**src/rtl/wb_retire_monitor.sv**
```systemverilog
// Writeback-stage retire monitor: classifies each retired instruction, keeps
// saturating per-class/total/cycle counters and a show-ahead trace FIFO.
module wb_retire_monitor #(
  parameter int CW          = 32,
  parameter int DEPTH       = 8,
  parameter int CYCLE_LIMIT = 32
) (
  input  logic                     clk,
  input  logic                     rst,
  input  logic                     start,
  input  logic                     clr,
  input  logic                     wb_valid,
  input  logic [5:0]               wb_opcode,
  input  logic [5:0]               wb_funct,
  input  logic [31:0]              wb_pc,
  input  logic [31:0]              wb_wd,
  input  logic [2:0]               sel,
  output logic [CW-1:0]            cnt_out,
  output logic [CW-1:0]            cycle_cnt,
  output logic [CW-1:0]            retired_cnt,
  output logic                     running,
  output logic                     done,
  output logic                     trc_valid,
  input  logic                     trc_rd_en,
  output logic [31:0]              trc_pc,
  output logic [2:0]               trc_class,
  output logic [31:0]              trc_wd,
  output logic [$clog2(DEPTH):0]   trc_level,
  output logic                     overflow,
  output logic [1:0]               dbg_state
);

  localparam int AW = $clog2(DEPTH);
  localparam logic [CW-1:0] LIMIT_M1 = CW'(CYCLE_LIMIT - 1);
  localparam logic [AW:0]   FULL_LVL = (AW+1)'(DEPTH);

  localparam logic [2:0] C_ALU    = 3'd0;
  localparam logic [2:0] C_MULDIV = 3'd1;
  localparam logic [2:0] C_LW     = 3'd2;
  localparam logic [2:0] C_SW     = 3'd3;
  localparam logic [2:0] C_BRANCH = 3'd4;
  localparam logic [2:0] C_JUMP   = 3'd5;
  localparam logic [2:0] C_ORI    = 3'd6;
  localparam logic [2:0] C_OTHER  = 3'd7;

  typedef enum logic [1:0] {
    S_IDLE = 2'd0,
    S_RUN  = 2'd1,
    S_DONE = 2'd2
  } state_t;

  state_t r_state;
  state_t w_next_state;

  logic [CW-1:0] r_cycle_cnt;
  logic [CW-1:0] r_retired_cnt;
  logic [CW-1:0] r_class_cnt [8];

  logic [31:0]   r_mem_pc    [DEPTH];
  logic [2:0]    r_mem_class [DEPTH];
  logic [31:0]   r_mem_wd    [DEPTH];
  logic [AW-1:0] r_wr_ptr;
  logic [AW-1:0] r_rd_ptr;
  logic [AW:0]   r_level;
  logic          r_overflow;

  logic [2:0] w_class;
  logic       w_run;
  logic       w_limit_hit;
  logic       w_push_req;
  logic       w_full;
  logic       w_empty;
  logic       w_pop;
  logic       w_push;
  logic       w_drop;

  function automatic logic [CW-1:0] sat_inc(input logic [CW-1:0] v);
    return (v == {CW{1'b1}}) ? v : v + 1'b1;
  endfunction

  // Instruction classifier
  always_comb begin
    w_class = C_OTHER;
    case (wb_opcode)
      6'd0: begin
        case (wb_funct)
          6'd32, 6'd34, 6'd36, 6'd37, 6'd0, 6'd42: w_class = C_ALU;
          6'd27, 6'd16, 6'd18:                     w_class = C_MULDIV;
          default:                                 w_class = C_OTHER;
        endcase
      end
      6'd35:       w_class = C_LW;
      6'd43:       w_class = C_SW;
      6'd4, 6'd5:  w_class = C_BRANCH;
      6'd2:        w_class = C_JUMP;
      6'd13:       w_class = C_ORI;
      default:     w_class = C_OTHER;
    endcase
  end

  assign w_run       = (r_state == S_RUN);
  assign w_limit_hit = (CYCLE_LIMIT != 0) && (r_cycle_cnt == LIMIT_M1);

  always_comb begin
    w_next_state = r_state;
    if (clr) begin
      w_next_state = S_IDLE;
    end else begin
      case (r_state)
        S_IDLE:  if (start) w_next_state = S_RUN;
        S_RUN:   if (w_limit_hit) w_next_state = S_DONE;
        S_DONE:  w_next_state = S_DONE;
        default: w_next_state = S_IDLE;
      endcase
    end
  end

  always_ff @(posedge clk or negedge rst) begin
    if (!rst) begin
      r_state <= S_IDLE;
    end else begin
      r_state <= w_next_state;
    end
  end

  always_ff @(posedge clk or negedge rst) begin
    if (!rst) begin
      r_cycle_cnt   <= '0;
      r_retired_cnt <= '0;
      for (int i = 0; i < 8; i++) r_class_cnt[i] <= '0;
    end else if (clr) begin
      r_cycle_cnt   <= '0;
      r_retired_cnt <= '0;
      for (int i = 0; i < 8; i++) r_class_cnt[i] <= '0;
    end else if (w_run) begin
      r_cycle_cnt <= sat_inc(r_cycle_cnt);
      if (wb_valid) begin
        r_retired_cnt        <= sat_inc(r_retired_cnt);
        r_class_cnt[w_class] <= sat_inc(r_class_cnt[w_class]);
      end
    end
  end

  // A push into a full FIFO survives only when the head is popped on the same edge.
  assign w_empty    = (r_level == '0);
  assign w_full     = (r_level == FULL_LVL);
  assign w_push_req = w_run && wb_valid && !clr;
  assign w_pop      = trc_rd_en && !w_empty && !clr;
  assign w_push     = w_push_req && (!w_full || w_pop);
  assign w_drop     = w_push_req && w_full && !w_pop;

  always_ff @(posedge clk) begin
    if (w_push) begin
      r_mem_pc[r_wr_ptr]    <= wb_pc;
      r_mem_class[r_wr_ptr] <= w_class;
      r_mem_wd[r_wr_ptr]    <= wb_wd;
    end
  end

  always_ff @(posedge clk or negedge rst) begin
    if (!rst) begin
      r_wr_ptr   <= '0;
      r_rd_ptr   <= '0;
      r_level    <= '0;
      r_overflow <= 1'b0;
    end else if (clr) begin
      r_wr_ptr   <= '0;
      r_rd_ptr   <= '0;
      r_level    <= '0;
      r_overflow <= 1'b0;
    end else begin
      if (w_push) r_wr_ptr <= r_wr_ptr + 1'b1;
      if (w_pop)  r_rd_ptr <= r_rd_ptr + 1'b1;
      case ({w_push, w_pop})
        2'b10:   r_level <= r_level + 1'b1;
        2'b01:   r_level <= r_level - 1'b1;
        default: r_level <= r_level;
      endcase
      if (w_drop) r_overflow <= 1'b1;
    end
  end

  assign cnt_out     = r_class_cnt[sel];
  assign cycle_cnt   = r_cycle_cnt;
  assign retired_cnt = r_retired_cnt;
  assign running     = (r_state == S_RUN);
  assign done        = (r_state == S_DONE);
  assign dbg_state   = r_state;

  // Head fields are masked so stale memory never shows while empty.
  assign trc_valid = !w_empty;
  assign trc_pc    = w_empty ? 32'd0 : r_mem_pc[r_rd_ptr];
  assign trc_class = w_empty ? 3'd0  : r_mem_class[r_rd_ptr];
  assign trc_wd    = w_empty ? 32'd0 : r_mem_wd[r_rd_ptr];
  assign trc_level = r_level;
  assign overflow  = r_overflow;

endmodule

```
**config.mk**
```make
export PLATFORM = ihp-sg13g2
export DESIGN_NAME = wb_retire_monitor
export DESIGN_NICKNAME = d
export VERILOG_FILES = /design/src/rtl/wb_retire_monitor.sv
export SDC_FILE = /design/constraint.sdc
export NUM_CORES = 1
export LEC_CHECK = 0
export BUFFER_PORTS_ARGS = -buffer_cell sg13g2_buf_4
export CORE_MARGIN = 22
export CORE_UTILIZATION = 40
export CTS_CLUSTER_DIAMETER = 50
export DETAILED_ROUTE_END_ITERATION = 10
export PLACE_DENSITY = 0.69
export SYNTH_ARGS = -nofsm -noshare
export SYNTH_HDL_FRONTEND = slang
export SYNTH_SLANG_ARGS = --single-unit
```
**constraint.sdc**
```tcl
create_clock -name clk -period 3.7 [get_ports clk]
set_input_delay 0.74 -clock clk [delete_from_list [all_inputs] [get_ports clk]]
set_output_delay 0.74 -clock clk [all_outputs]
set_load 0.02 [all_outputs]
```
; Word level (Yosys, flattened, before mapping)
; Memories as Yosys holds them, arrays and structs flattened.
; Index checks and enable logic that the tools add are counted.
[op_classes]
magnitude_cmp = 3
add_sub_neg = 7
reduce_logical = 30
n_eq_ne = 27
muxes = 39
bitwise = 2
[ops]
columns = cell, n
row1 = 256-bit two-way mux, 3
row2 = 32-bit two-way mux, 15
row3 = 256-bit bitwise mux, 1
row4 = 32-bit binary-select mux with 3-bit select, 2
row5 = "32-bit by 1-bit adder with 32-bit output, second input constant", 3
row6 = 32-bit demux with 3-bit select, 1
row7 = "32-bit == test, second input constant", 3
row8 = "6-bit == test, second input constant", 7
row9 = "32-bit by 5-bit == test with 1-bit output, second input constant", 1
row10 = "6-bit by 5-bit == test with 1-bit output, second input constant", 3
row11 = 3-bit one-hot mux with 6 select lines, 1
row12 = 3-bit two-way mux, 5
row13 = "6-bit by 3-bit == test with 1-bit output, second input constant", 2
row14 = 6-bit zero test, 2
row15 = 2-bit nonzero test, 5
row16 = "4-bit >= comparator, second input constant", 2
row17 = 1-bit logical AND, 8
row18 = 3-bit inverter with 4-bit output, 2
row19 = 4-bit one-hot mux with 2 select lines, 1
row20 = "3-bit by 1-bit adder with 3-bit output, second input constant", 2
row21 = "6-bit by 2-bit == test with 1-bit output, second input constant", 1
row22 = "6-bit by 4-bit == test with 1-bit output, second input constant", 1
row23 = 2-bit two-way mux, 3
row24 = 2-bit one-hot mux with 3 select lines, 1
row25 = 22 further kinds, 33
[word_totals]
memories = 3
elab_cells = 126
ff_bits = 333
mem_bits_rw = 536
in_bits = 85
[memory_table]
columns = name, words, width, rd, rd_clocked_by_memory_dff, write_ports, line
row1 = r_mem_pc, 8, 32, 1, 0, 1, 59  ; logic [31:0] r_mem_pc [DEPTH];
row2 = r_mem_wd, 8, 32, 1, 0, 1, 61  ; logic [31:0] r_mem_wd [DEPTH];
row3 = r_mem_class, 8, 3, 1, 0, 1, 60  ; logic [2:0] r_mem_class [DEPTH];

; Longest topological paths before layout
; Gate-level depths: netlist of run 1.
[logic_depth]
word_depth = 14
mapped_depth = 23

; Worst setup path before layout of run 1
; OpenSTA, ideal clock, no wires.
[synth_path]
path_kind = input port to flip-flop
start = input port wb_opcode[5]
end = register r_class_cnt[57] (netlist bit)
path_slack_ns = 0.626
cell_stages = 20
setup_ns = 0.130
arrival_time_ns = 2.944
path_cell_list = buf_4 -> or3_1 -> buf_4 -> nor4_2 -> nand3_1 -> buf_4 -> o21ai_1 -> buf_2 -> buf_16 -> buf_16 -> a21o_1 -> a22oi_1 -> nor4_2 -> nand3_1 -> buf_4 -> buf_8 -> nor4_1 -> mux2_1 -> buf_8 -> o21ai_1
[synth_via]
elab_chain_len = 13
elab_cells_between_ends = 25
cone_classes = add/sub (1) / order compare (2) / eq/ne (7) / mux (11) / bitwise (1) / reduce/logical (3)
[synth_rtl]
columns = element, line
row1 = from (decl), 13  ; input logic [5:0] wb_opcode,
row2 = 6-bit by 3-bit == test with 1-bit output, 84  ; case (wb_opcode)
row3 = 2-bit OR reduction, 84
row4 = 3-bit one-hot mux with 6 select lines *, 84
row5 = 3-bit inverter with 4-bit output (not written as such) *, 139  ; r_class_cnt[w_class] <= sat_inc(r_class_cnt[w_class]);
row6 = 32-bit binary-select mux with 3-bit select, 139
row7 = 32-bit two-way mux (not written as such) (2 in series), 139
row8 = 32-bit by 1-bit adder with 32-bit output or 32-bit == test (tied branches), 78  ; return (v == {CW{1'b1}}) ? v : v + 1'b1;
row9 = 32-bit two-way mux, 78
row10 = 256-bit bitwise mux *, 139
row11 = 256-bit two-way mux *, 137  ; if (wb_valid) begin
row12 = 256-bit two-way mux *, 135  ; end else if (w_run) begin
row13 = 256-bit two-way mux *, 131  ; end else if (clr) begin
row14 = "to (signal, indexed assignment)", 139
row15 = to (decl), 57  ; logic [CW-1:0] r_class_cnt [8];
; Every way passes the cells marked *; elsewhere a longest branch is shown, timed or not. The select of a mux whose other input is x is not followed.
; A chain may end at the register's enable or synchronous reset.

; Worst setup path after layout of run 1
[layout_path]
start = input port wb_funct[5]
end = register r_class_cnt[60] (netlist bit)
[layout_via]
elab_chain_len = 14
elab_cells_between_ends = 29
cone_classes = add/sub (1) / order compare (2) / eq/ne (9) / mux (12) / bitwise (1) / reduce/logical (4)
[layout_rtl]
columns = element, line
row1 = from (decl), 14  ; input logic [5:0] wb_funct,
row2 = 6-bit == test (tied with other cells), 86  ; case (wb_funct)
row3 = 6-bit OR reduction or 3-bit OR reduction (tied branches), 86
row4 = 3-bit one-hot mux with 2 select lines *, 86
row5 = 3-bit one-hot mux with 6 select lines *, 84
row6 = 3-bit inverter with 4-bit output (not written as such) *, 139
row7 = 32-bit binary-select mux with 3-bit select, 139
row8 = 32-bit two-way mux (not written as such) (2 in series), 139
row9 = 32-bit by 1-bit adder with 32-bit output or 32-bit == test (tied branches), 78
row10 = 32-bit two-way mux, 78
row11 = 256-bit bitwise mux *, 139
row12 = 256-bit two-way mux *, 137
row13 = 256-bit two-way mux *, 135
row14 = 256-bit two-way mux *, 131
; Marked as above.

==> results of run 1 <==
==> state kept, by name, summed over array words and instances (netlist names) <==
signal / count
trc_level: 4
r_wr_ptr: 3
r_mem_pc: 256
r_mem_class: 24
r_class_cnt: 256
overflow: 1
retired_cnt: 32
cycle_cnt: 32
dbg_state: 2
r_rd_ptr: 3
r_mem_wd: 256
==> cell families (layout without fill, tap and decap cells) <==
| family | after synthesis | after routing | share of synthesized area [%] |
|---|---|---|---|
| and+or+nand+nor | 874 | 874 | 9.204 |
| DFF | 869 | 869 | 51.85 |
| muxes | 798 | 798 | 22.57 |
| AOI/OAI and AO/OA | 734 | 734 | 8.661 |
| buffers and inverters | 571 | 1134 | 6.364 |
| xor gates and xnor gates | 76 | 76 | 1.344 |
| other | 1 | 536 | 0.008839 |
==> where the power goes <==
| part | internal, W | switching, W |
|---|---|---|
| clock | 0.00885 | 0.00359 |
| combinational | 0.00179 | 0.00187 |
| sequential | 0.0137 | 0.000259 |
==> tightest hold or removal path, stage by stage, from the launching register on <==
cell and delay (ns):
dfrbpq_1 0.17, nand2_1 0.04, o21ai_1 0.04
==> per-layer routing <==
metal | part of all wire, % | track usage [%] | vias to the layer above | routed length (um)
Metal1 | - | - | 16436 | -
Metal2 | 51 | 22.19 | 15524 | 92930
Metal3 | 45 | 15.33 | 957 | 82680
Metal4 | 3.7 | 0.2134 | 34 | 6834
Metal5 | 0.19 | 0.02439 | - | 350
==> placed cells by master, fill, tap and decap left out, types with 16 or more instances in the layout <==
master	netlist	routed
nand4_1	26	26
mux4_1	203	203
a221oi_1	42	42
buf_1	396	441
and2_1	57	57
dfrbpq_1	869	869
tiehi	1	536
buf_4	61	271
a22oi_1	73	73
a21o_1	23	23
nand2_1	338	338
nor2_1	133	133
inv_1	41	62
nor4_1	24	24
nand2b_1	103	103
a21oi_1	242	242
o21ai_1	352	352
xnor2_1	31	31
buf_2	39	78
mux2_1	595	595
nand3_1	48	48
or3_1	20	20
buf_16	4	213
buf_8	30	43
nor3_1	51	51
xor2_1	45	45
inv_2	0	16
==> area by class of cell <==
cell class / instances / area [um^2] / share of cell area (%)
clock buffer: 235 / 10180 / 10.20
inverter: 41 / 223.2 / 0.2235
timing repair buffer: 811 / 8337 / 8.350
sequential: 869 / 42570 / 42.64
tie: 536 / 3890 / 3.896
multi-input combinational: 2482 / 34300 / 34.36
clock inverter: 47 / 339.3 / 0.3398
==> how the worst max path moves through the flow <==
stage                                 end  slack (ns)
final                     r_class_cnt[60]        0.29
after CTS                 r_class_cnt[18]        0.45
after global routing      r_class_cnt[17]        0.21
after detailed placement  r_class_cnt[18]      -0.007
after floorplan           r_class_cnt[57]        0.63
after global placement    r_class_cnt[18]        0.06
==> through the flow <==
stage          worst slack (ns)  hold slack (ns)    TNS, ns  instances  cell area, um^2
2_1_floorplan            0.6262           0.2622          0       4458            85990
3_3_place_gp            0.05543           0.2737          0       4739            89330
3_5_place_dp          -0.006910           0.2809  -0.006910       4739            89330
4_1_cts                  0.4486           0.2879          0       5021            99850
5_1_grt                  0.2103           0.3067          0       5021            99850
6_report                 0.2947           0.2823          0       5021            99850
==> metrics.csv, run 1 <==
metric,value,unit
cts repair resizes,0,
wire length per cell,36.41,um
leakage power,7244,nW
reg2reg end,r_mem_pc[5][6],
WHS Path Cells,2,
Worst Hold Path EP,r_mem_class[6][0],
post-synth top area share,51.85,%
Clock Latency Late Sink,0.41,ns
Worst-path clk slew,0.02,ns
port bufs,257,
Hold Fails Final Rpt,0,
largest net degree at the start of global routing,17,
Global Route Usage Sum,9.280,%
DR vias,32951,
drt pass-1 iters,4,
die width,497.1,um
CTS H-Tree Depth,5,
clk sinks,869,
Pwr Density,300.7,nW/um^2
worst r2r path cells,8,
Final Skew,0.01338,ns
Slew Limit Fails,0,
Slew HR,70.61,%
die area,247100,um^2
first-pass GRT wire length,270.4,mm
antenna violations before repair,0,
layout cell share with drive strength beyond 1,13.01,%
CP Data Required Time,3.97,ns
WP buf/inv,7,
"Critical Path, Cell by Cell","buf_4, inv_1, or4_1, nand3_1, buf_2, buf_2, buf_1, a21oi_1, nor4_1, nand3_1, a221oi_1, buf_1, nand4_1, buf_2, nor3_1, mux2_1, o21ai_1",
Initial Utilization,40.33,%
Final Util,49.04,%
TritonCTS buffer count,190,
clock tree buffer depth,4,
CP max stage delay,0.32,ns
Post-CTS Setup Bufs,0,
R2R Path Start,dbg_state[0],
core area,203600,um^2
crit end category,flip-flop,
TritonCTS clock tree,built,
CP dominant cell by count,buf_2,
Die Height,497.1,um
Antenna diodes,0,
pins over their fanout limit,1,
Main synth FF type,dfrbpq_1,
"top cells by area, synth","dfrbpq_1 52%, mux2_1 13%, mux4_1 9.4%, o21ai_1 3.9%, buf_1 3.5%",
period utilization,92.03,%
Max Clk Rate,293.7,MHz
I/O pin count,258,
routability cong.,0.5310,
Pwr Total,0.03003,W
gr ovfl total,0,
area added between synthesis and finish,21.60,%
Final Setup Violations,0,
top-count cell post-synth,dfrbpq_1,
library cells used by synthesis,38,
WL final,182.8,mm
status,finished with violations,
Top delay family on crit path,simple AND/OR/NAND/NOR gates,
Initial DRC Count,1932,
hold_sp,r_mem_class[6][0],
RSZ-0062 raised after global routing,no,
mapped cell area,82110,um^2
Fill cells,10978,
maximum VDD drop,8.188,mV
sequential fraction of the synthesis area,51.85,%
Post-DP HPWL,136.9,mm
Post-route DRC,0,
r2r setup slk,0.70,ns
well tap count,0,
WP data arrival,3.68,ns
CTS hold repair buffers,0,
critical path depth,17,
worst min path class,flip-flop to flip-flop,
minimum clock period,3.405,ns
DRT antenna net count,0,
Synth top cells by count,"869 x dfrbpq_1, 595 x mux2_1, 396 x buf_1, 352 x o21ai_1, 338 x nand2_1",
cell count after synthesis,3923,
vias in the first global route,34336,
syn_area_per_cell,20.93,um^2
CP Max Fanout,8,
critical path launch point,wb_funct[5],
Via-to-Cell Ratio,6.563,
failing checks,fanout limit,
Worst path slowest cell,mux2_1,
Max-cap violations,0,
kind of critical path,primary input to flip-flop,
YS warnings,1,
register bit total from synthesis,869,
clock root buffer,buf_16,
element type at the critical path start,primary input,
fin nets,5016,
standard-cell rows,119,
Worst-Margin Slew,0.7369,ns
leading area contributor after synthesis,dfrbpq_1,
Note: power is estimated with default switching activity, not from simulation.
==> inputs of run 2 (changes only) <==
--- a/config.mk
+++ b/config.mk
@@ -10,7 +10,7 @@
 export CORE_UTILIZATION = 40
 export CTS_CLUSTER_DIAMETER = 50
 export DETAILED_ROUTE_END_ITERATION = 10
-export PLACE_DENSITY = 0.69
+export PLACE_DENSITY = 0.64
 export SYNTH_ARGS = -nofsm -noshare
 export SYNTH_HDL_FRONTEND = slang
 export SYNTH_SLANG_ARGS = --single-unit
==> run 2 against run 1 <==
Effect of this change:
- the flow still finishes with violations (fanout limit)
- clock power is 4% lower
- non-clock buffer count rose by 1
- cell area down 0.75%
- wire length increased by 0.34%
- critical endpoint is now r_class_cnt[176]
- largest cell class unchanged
==> metrics.csv, run 2 (synthesis gave the netlist of run 1 again) <==
metric,value,unit
WP data arrival,3.82,ns
CTS hold repair buffers,0,
Hold Fails Final Rpt,0,
Top delay family on crit path,simple AND/OR/NAND/NOR gates,
Psw,0.005638,W
maximum VDD drop,6.257,mV
routability cong.,0.5220,
failing checks,fanout limit,
sequential share of power,47.2,%
drt pass-1 iters,7,
WP buf/inv,5,
Metal4 wire length,6.804,mm
Antenna diodes,0,
Slew Limit Fails,0,
top sig layer,Metal5,
clock root buffer,buf_16,
DRT antenna net count,0,
kind of critical path,primary input to flip-flop,
Worst-path clk slew,0.02,ns
WL Metal2,93.74,mm
Int Power,0.02382,W
period utilization,95.69,%
Max Clk Rate,282.4,MHz
vias in the first global route,34106,
reg2reg end,r_class_cnt[65],
Via-to-Cell Ratio,6.556,
R2R Path Start,dbg_state[0],
Max-cap violations,0,
minimum clock period,3.541,ns
WL final,183.4,mm
critical path launch point,wb_opcode[4],
TritonCTS buffer count,186,
Worst-Margin Slew,0.9908,ns
Layout Cells excl Fill,5016,
Global Route Usage Sum,9.333,%
crit end category,flip-flop,
antenna violations before repair,0,
Post-DP HPWL,137.7,mm
Pwr Total,0.02947,W
"commonest cells after routing, fill and taps aside","869 x dfrbpq_1, 595 x mux2_1, 536 x tiehi, 458 x buf_1, 352 x o21ai_1",
DR vias,32883,
layout cell share with drive strength beyond 1,12.50,%
largest net degree at the start of global routing,17,
Final Setup Violations,0,
Clk pwr share,40.4,%
RSZ-0062 raised after global routing,no,
Slew HR,60.49,%
pre-CTS setup slack,-0.1056,ns
pins over their fanout limit,1,
TritonCTS clock tree,built,
Critical Path Sink,r_class_cnt[176],
die width,497.1,um
Metal3 wire len,82.67,mm
Pwr Density,297.4,nW/um^2
Post-route DRC,0,
CTS H-Tree Depth,5,
r2r setup slk,0.85,ns
"Critical Path, Cell by Cell","buf_4, or3_1, nor4_2, nand3_1, o21ai_1, buf_2, buf_1, mux2_1, a221oi_1, a221oi_1, buf_1, nand3_1, nor4_2, buf_1, nor2_1, a21oi_1",
sw frac,19.13,%
element type at the critical path start,primary input,
Worst path slowest cell,nor2_1,
Post-CTS Setup Bufs,0,
standard-cell rows,119,
status,finished with violations,
"commonest non-fill, non-tap cell in the layout",dfrbpq_1,
CP Data Required Time,3.98,ns
clock tree buffer depth,4,
Initial Utilization,40.33,%
final setup margin,0.1593,ns
fin nets,5013,
CP max stage delay,0.29,ns
Clock Latency Late Sink,0.42,ns
combinational share of power,12.4,%
cts repair resizes,0,
first-pass GRT wire length,269.9,mm
core area,203600,um^2
wire length per cell,36.57,um
Initial DRC Count,1985,
CP dominant cell by count,buf_1,
worst min path class,flip-flop to flip-flop,
critical path depth,16,
area added between synthesis and finish,20.69,%
port bufs,257,
clk sinks,869,
gr ovfl total,0,
Placed Cells,4740,
Top Registers,"r_class_cnt (256), r_mem_pc (256), r_mem_wd (256)",
I/O pin count,258,
CP Max Fanout,8,
Fin Setup TNS,0,ns
Die Height,497.1,um
Final Skew,0.02488,ns
worst r2r path cells,7,
die area,247100,um^2
leakage power,7246,nW
well tap count,0,
[run 2: cell types whose count changed in the layout (fill, tap and decap cells not counted), sizes merged]
cell / before / now
inv: 88 / 98
buf: 1046 / 1031
[run 2: stage by stage]
stage / cell area, um^2 / hold WS [ns] / utilization, %
3_5_place_dp: 89100 / 0.2788 / 43.76
6_report: 99100 / 0.2823 / 48.67
4_1_cts: 99100 / 0.2853 / 48.67
3_3_place_gp: 89100 / 0.2727 / 43.76
5_1_grt: 99100 / 0.2962 / 48.67
2_1_floorplan: 85990 / 0.2622 / -
[run 2: area by class of cell]
| cell class | instances | area [um^2] |
|---|---|---|
| clock buffer | 219 | 9607 |
| clock inverter | 57 | 386.5 |
| fill | 11126 | 104500 |
| inverter | 41 | 223.2 |
| multi-input combinational | 2482 | 34300 |
| sequential | 869 | 42570 |
| tie | 536 | 3890 |
| timing repair buffer | 812 | 8112 |
[run 2: routing by layer]
| metal | vias to the layer above | GRT usage [%] |
|---|---|---|
| Metal1 | 16399 | - |
| Metal2 | 15584 | 22.54 |
| Metal3 | 880 | 15.25 |
| Metal4 | 20 | 0.2334 |
| Metal5 | - | 0 |
[run 2: power by group through the flow]
stage / clock [W] / sequential, W / combinational [W]
2_1_floorplan: 0 / 0.0139 / 0.00234
3_3_place_gp: 0 / 0.0140 / 0.00367
3_5_place_dp: 0 / 0.0140 / 0.00369
4_1_cts: 0.0119 / 0.0139 / 0.00372
5_1_grt: 0.0124 / 0.0140 / 0.00398
6_report: 0.0119 / 0.0139 / 0.00366
[run 2: worst min path at each step]
stage,end,slack (ns),cells past startpoint,start
6_report,r_mem_class[6][1],0.28,2,r_mem_class[6][1]
5_1_grt,r_mem_class[0][0],0.30,2,r_mem_class[0][0]
4_1_cts,r_mem_class[0][0],0.29,2,r_mem_class[0][0]
3_5_place_dp,r_mem_class[0][0],0.28,2,r_mem_class[0][0]
3_3_place_gp,r_mem_class[2][2],0.27,2,r_mem_class[2][2]
2_1_floorplan,r_mem_class[4][0],0.26,2,r_mem_class[4][0]
[run 2: tightest hold or removal path, cell delays in order, from the launching register on]
cell,delay [ns]
dfrbpq_1,0.17
nand2_1,0.04
o21ai_1,0.04
==> inputs of run 3 (changes only) <==
--- a/config.mk
+++ b/config.mk
@@ -10,7 +10,8 @@
 export CORE_UTILIZATION = 40
 export CTS_CLUSTER_DIAMETER = 50
 export DETAILED_ROUTE_END_ITERATION = 10
-export PLACE_DENSITY = 0.64
+export PLACE_DENSITY = 0.55
+export SKIP_LAST_GASP = 1
 export SYNTH_ARGS = -nofsm -noshare
 export SYNTH_HDL_FRONTEND = slang
 export SYNTH_SLANG_ARGS = --single-unit
==> run 3 against run 2 <==
Effect of this change:
- the run still ends with fanout limit unresolved
- clock power rose by 8%
- sequential share of layout area down 0.74 points
- register-to-register slack improved by 0.02 ns
- first-iteration DRC count fell by 18%
- critical path depth unchanged
- non-clock buffer count up 43
- worst setup slack gained 0.034 ns
- wire length increased by 2.5%
- final cell count grew 1.5%
- global-route usage increased by 0.25 points
- die area stayed put
- combinational power barely moved
- critical endpoint is now r_class_cnt[245]
- largest power group unchanged
==> metrics.csv, run 3 (synthesis gave the netlist of run 1 again) <==
metric,value,unit
"Critical Path, Cell by Cell","buf_4, nand2b_1, or3_1, a21oi_1, nand2_1, nor2_1, buf_1, a221oi_1, a221oi_1, nand3_1, buf_4, nor4_2, buf_1, buf_1, a22oi_1, o21ai_1",
sw frac,19.24,%
sequential share of power,45.7,%
CP Data Required Time,3.97,ns
Pwr Density,301.7,nW/um^2
Hold Fails Final Rpt,0,
kind of critical path,primary input to flip-flop,
core area,203600,um^2
crit end category,flip-flop,
Worst path slowest cell,nand3_1,
I/O pin count,258,
Int Power,0.02456,W
maximum VDD drop,5.562,mV
leakage power,7169,nW
pre-CTS setup slack,-0.08800,ns
CTS H-Tree Depth,5,
reg2reg end,r_mem_wd[5][28],
DRT antenna net count,0,
Top delay family on crit path,simple AND/OR/NAND/NOR gates,
CP max stage delay,0.28,ns
Max Clk Rate,285.2,MHz
antenna violations before repair,0,
Top Registers,"r_class_cnt (256), r_mem_pc (256), r_mem_wd (256)",
clock tree buffer depth,4,
largest net degree at the start of global routing,17,
RSZ-0062 raised after global routing,no,
critical path launch point,wb_opcode[2],
Initial Utilization,40.33,%
routability cong.,0.5111,
worst r2r path cells,8,
clock root buffer,buf_16,
hold_sp,r_mem_class[6][1],
Worst Hold Path EP,r_mem_class[6][1],
first-pass GRT wire length,275.4,mm
Hold Worst Slack,0.2851,ns
gr ovfl total,0,
fin nets,5067,
layout cell share with drive strength beyond 1,14.07,%
Worst-path clk slew,0.02,ns
Post-CTS Setup Bufs,0,
period utilization,94.78,%
WHS Path Cells,2,
R2R Path Start,dbg_state[0],
Clock Latency Late Sink,0.42,ns
CP dominant cell by count,buf_1,
DR vias,32425,
drt pass-1 iters,5,
die width,497.1,um
worst min path class,flip-flop to flip-flop,
Post-DP Area,89910,um^2
WP data arrival,3.78,ns
WP buf/inv,5,
Global Route Usage Sum,9.581,%
well tap count,0,
Die Height,497.1,um
Initial DRC Count,1624,
TritonCTS buffer count,197,
Antenna diodes,0,
Post-route DRC,0,
standard-cell rows,119,
wire length per cell,36.95,um
combinational share of power,12.1,%
final setup margin,0.1932,ns
Max-cap violations,0,
Final Setup Violations,0,
port bufs,257,
Slew HR,68.17,%
Final Util,49.52,%
WL final,188.0,mm
TritonCTS clock tree,built,
Clk pwr share,42.1,%
Psw,0.005851,W
status,finished with violations,
minimum clock period,3.507,ns
failing checks,fanout limit,
r2r setup slk,0.87,ns
vias in the first global route,34271,
die area,247100,um^2
Via-to-Cell Ratio,6.372,
design area,100800,um^2
Final Skew,0.01135,ns
Post-DP HPWL,142.6,mm
CP Max Fanout,8,
Fin Setup TNS,0,ns
Slew Limit Fails,0,
"commonest non-fill, non-tap cell in the layout",dfrbpq_1,
element type at the critical path start,primary input,
"commonest cells after routing, fill and taps aside","869 x dfrbpq_1, 595 x mux2_1, 536 x tiehi, 444 x buf_1, 352 x o21ai_1",
CTS hold repair buffers,0,
Worst-Margin Slew,0.7981,ns
cts repair resizes,0,
clk sinks,869,
pins over their fanout limit,1,
area added between synthesis and finish,22.79,%
run 3: per-layer routing:
layer	routed length [um]	vias to the layer above	global-route usage, %
Metal5	292	-	0.01897
Metal4	4816	21	0.1650
Metal3	84550	625	15.65
Metal2	98370	15245	23.20
Metal1	-	16534	-
run 3: how the worst max path moves through the flow:
stage,endpoint,cells past startpoint
floorplan,r_class_cnt[57],20
global placement,r_class_cnt[247],16
detailed placement,r_class_cnt[235],16
CTS,r_class_cnt[235],16
global route,r_class_cnt[212],15
finish,r_class_cnt[245],16
run 3: area by class of cell:
class | count | area [um^2]
clock buffer | 241 | 10430
sequential | 869 | 42570
inverter | 41 | 223.2
fill | 11119 | 102800
tie | 536 | 3890
clock inverter | 65 | 484.4
multi-input combinational | 2482 | 34300
timing repair buffer | 855 | 8916
run 3: power groups by stage:
stage	Combinational, W	Clock, W	Sequential, W
after global routing	0.00403	0.0133	0.0140
after floorplan	0.00234	0	0.0139
after CTS	0.00377	0.0129	0.0139
after detailed placement	0.00375	0	0.0140
after global placement	0.00374	0	0.0140
final	0.00369	0.0128	0.0139
run 3: worst min-delay path: stages, from the launching register on:
cell and delay [ns]:
dfrbpq_1 0.18, nand2_1 0.04, o21ai_1 0.04
run 3: through the flow:
step                      std cells  total power, W
after CTS                      5089         0.03058
after global placement         4783         0.01774
after floorplan                4458         0.01625
after detailed placement       4783         0.01776
final                          5089         0.03042
after global routing           5089         0.03129
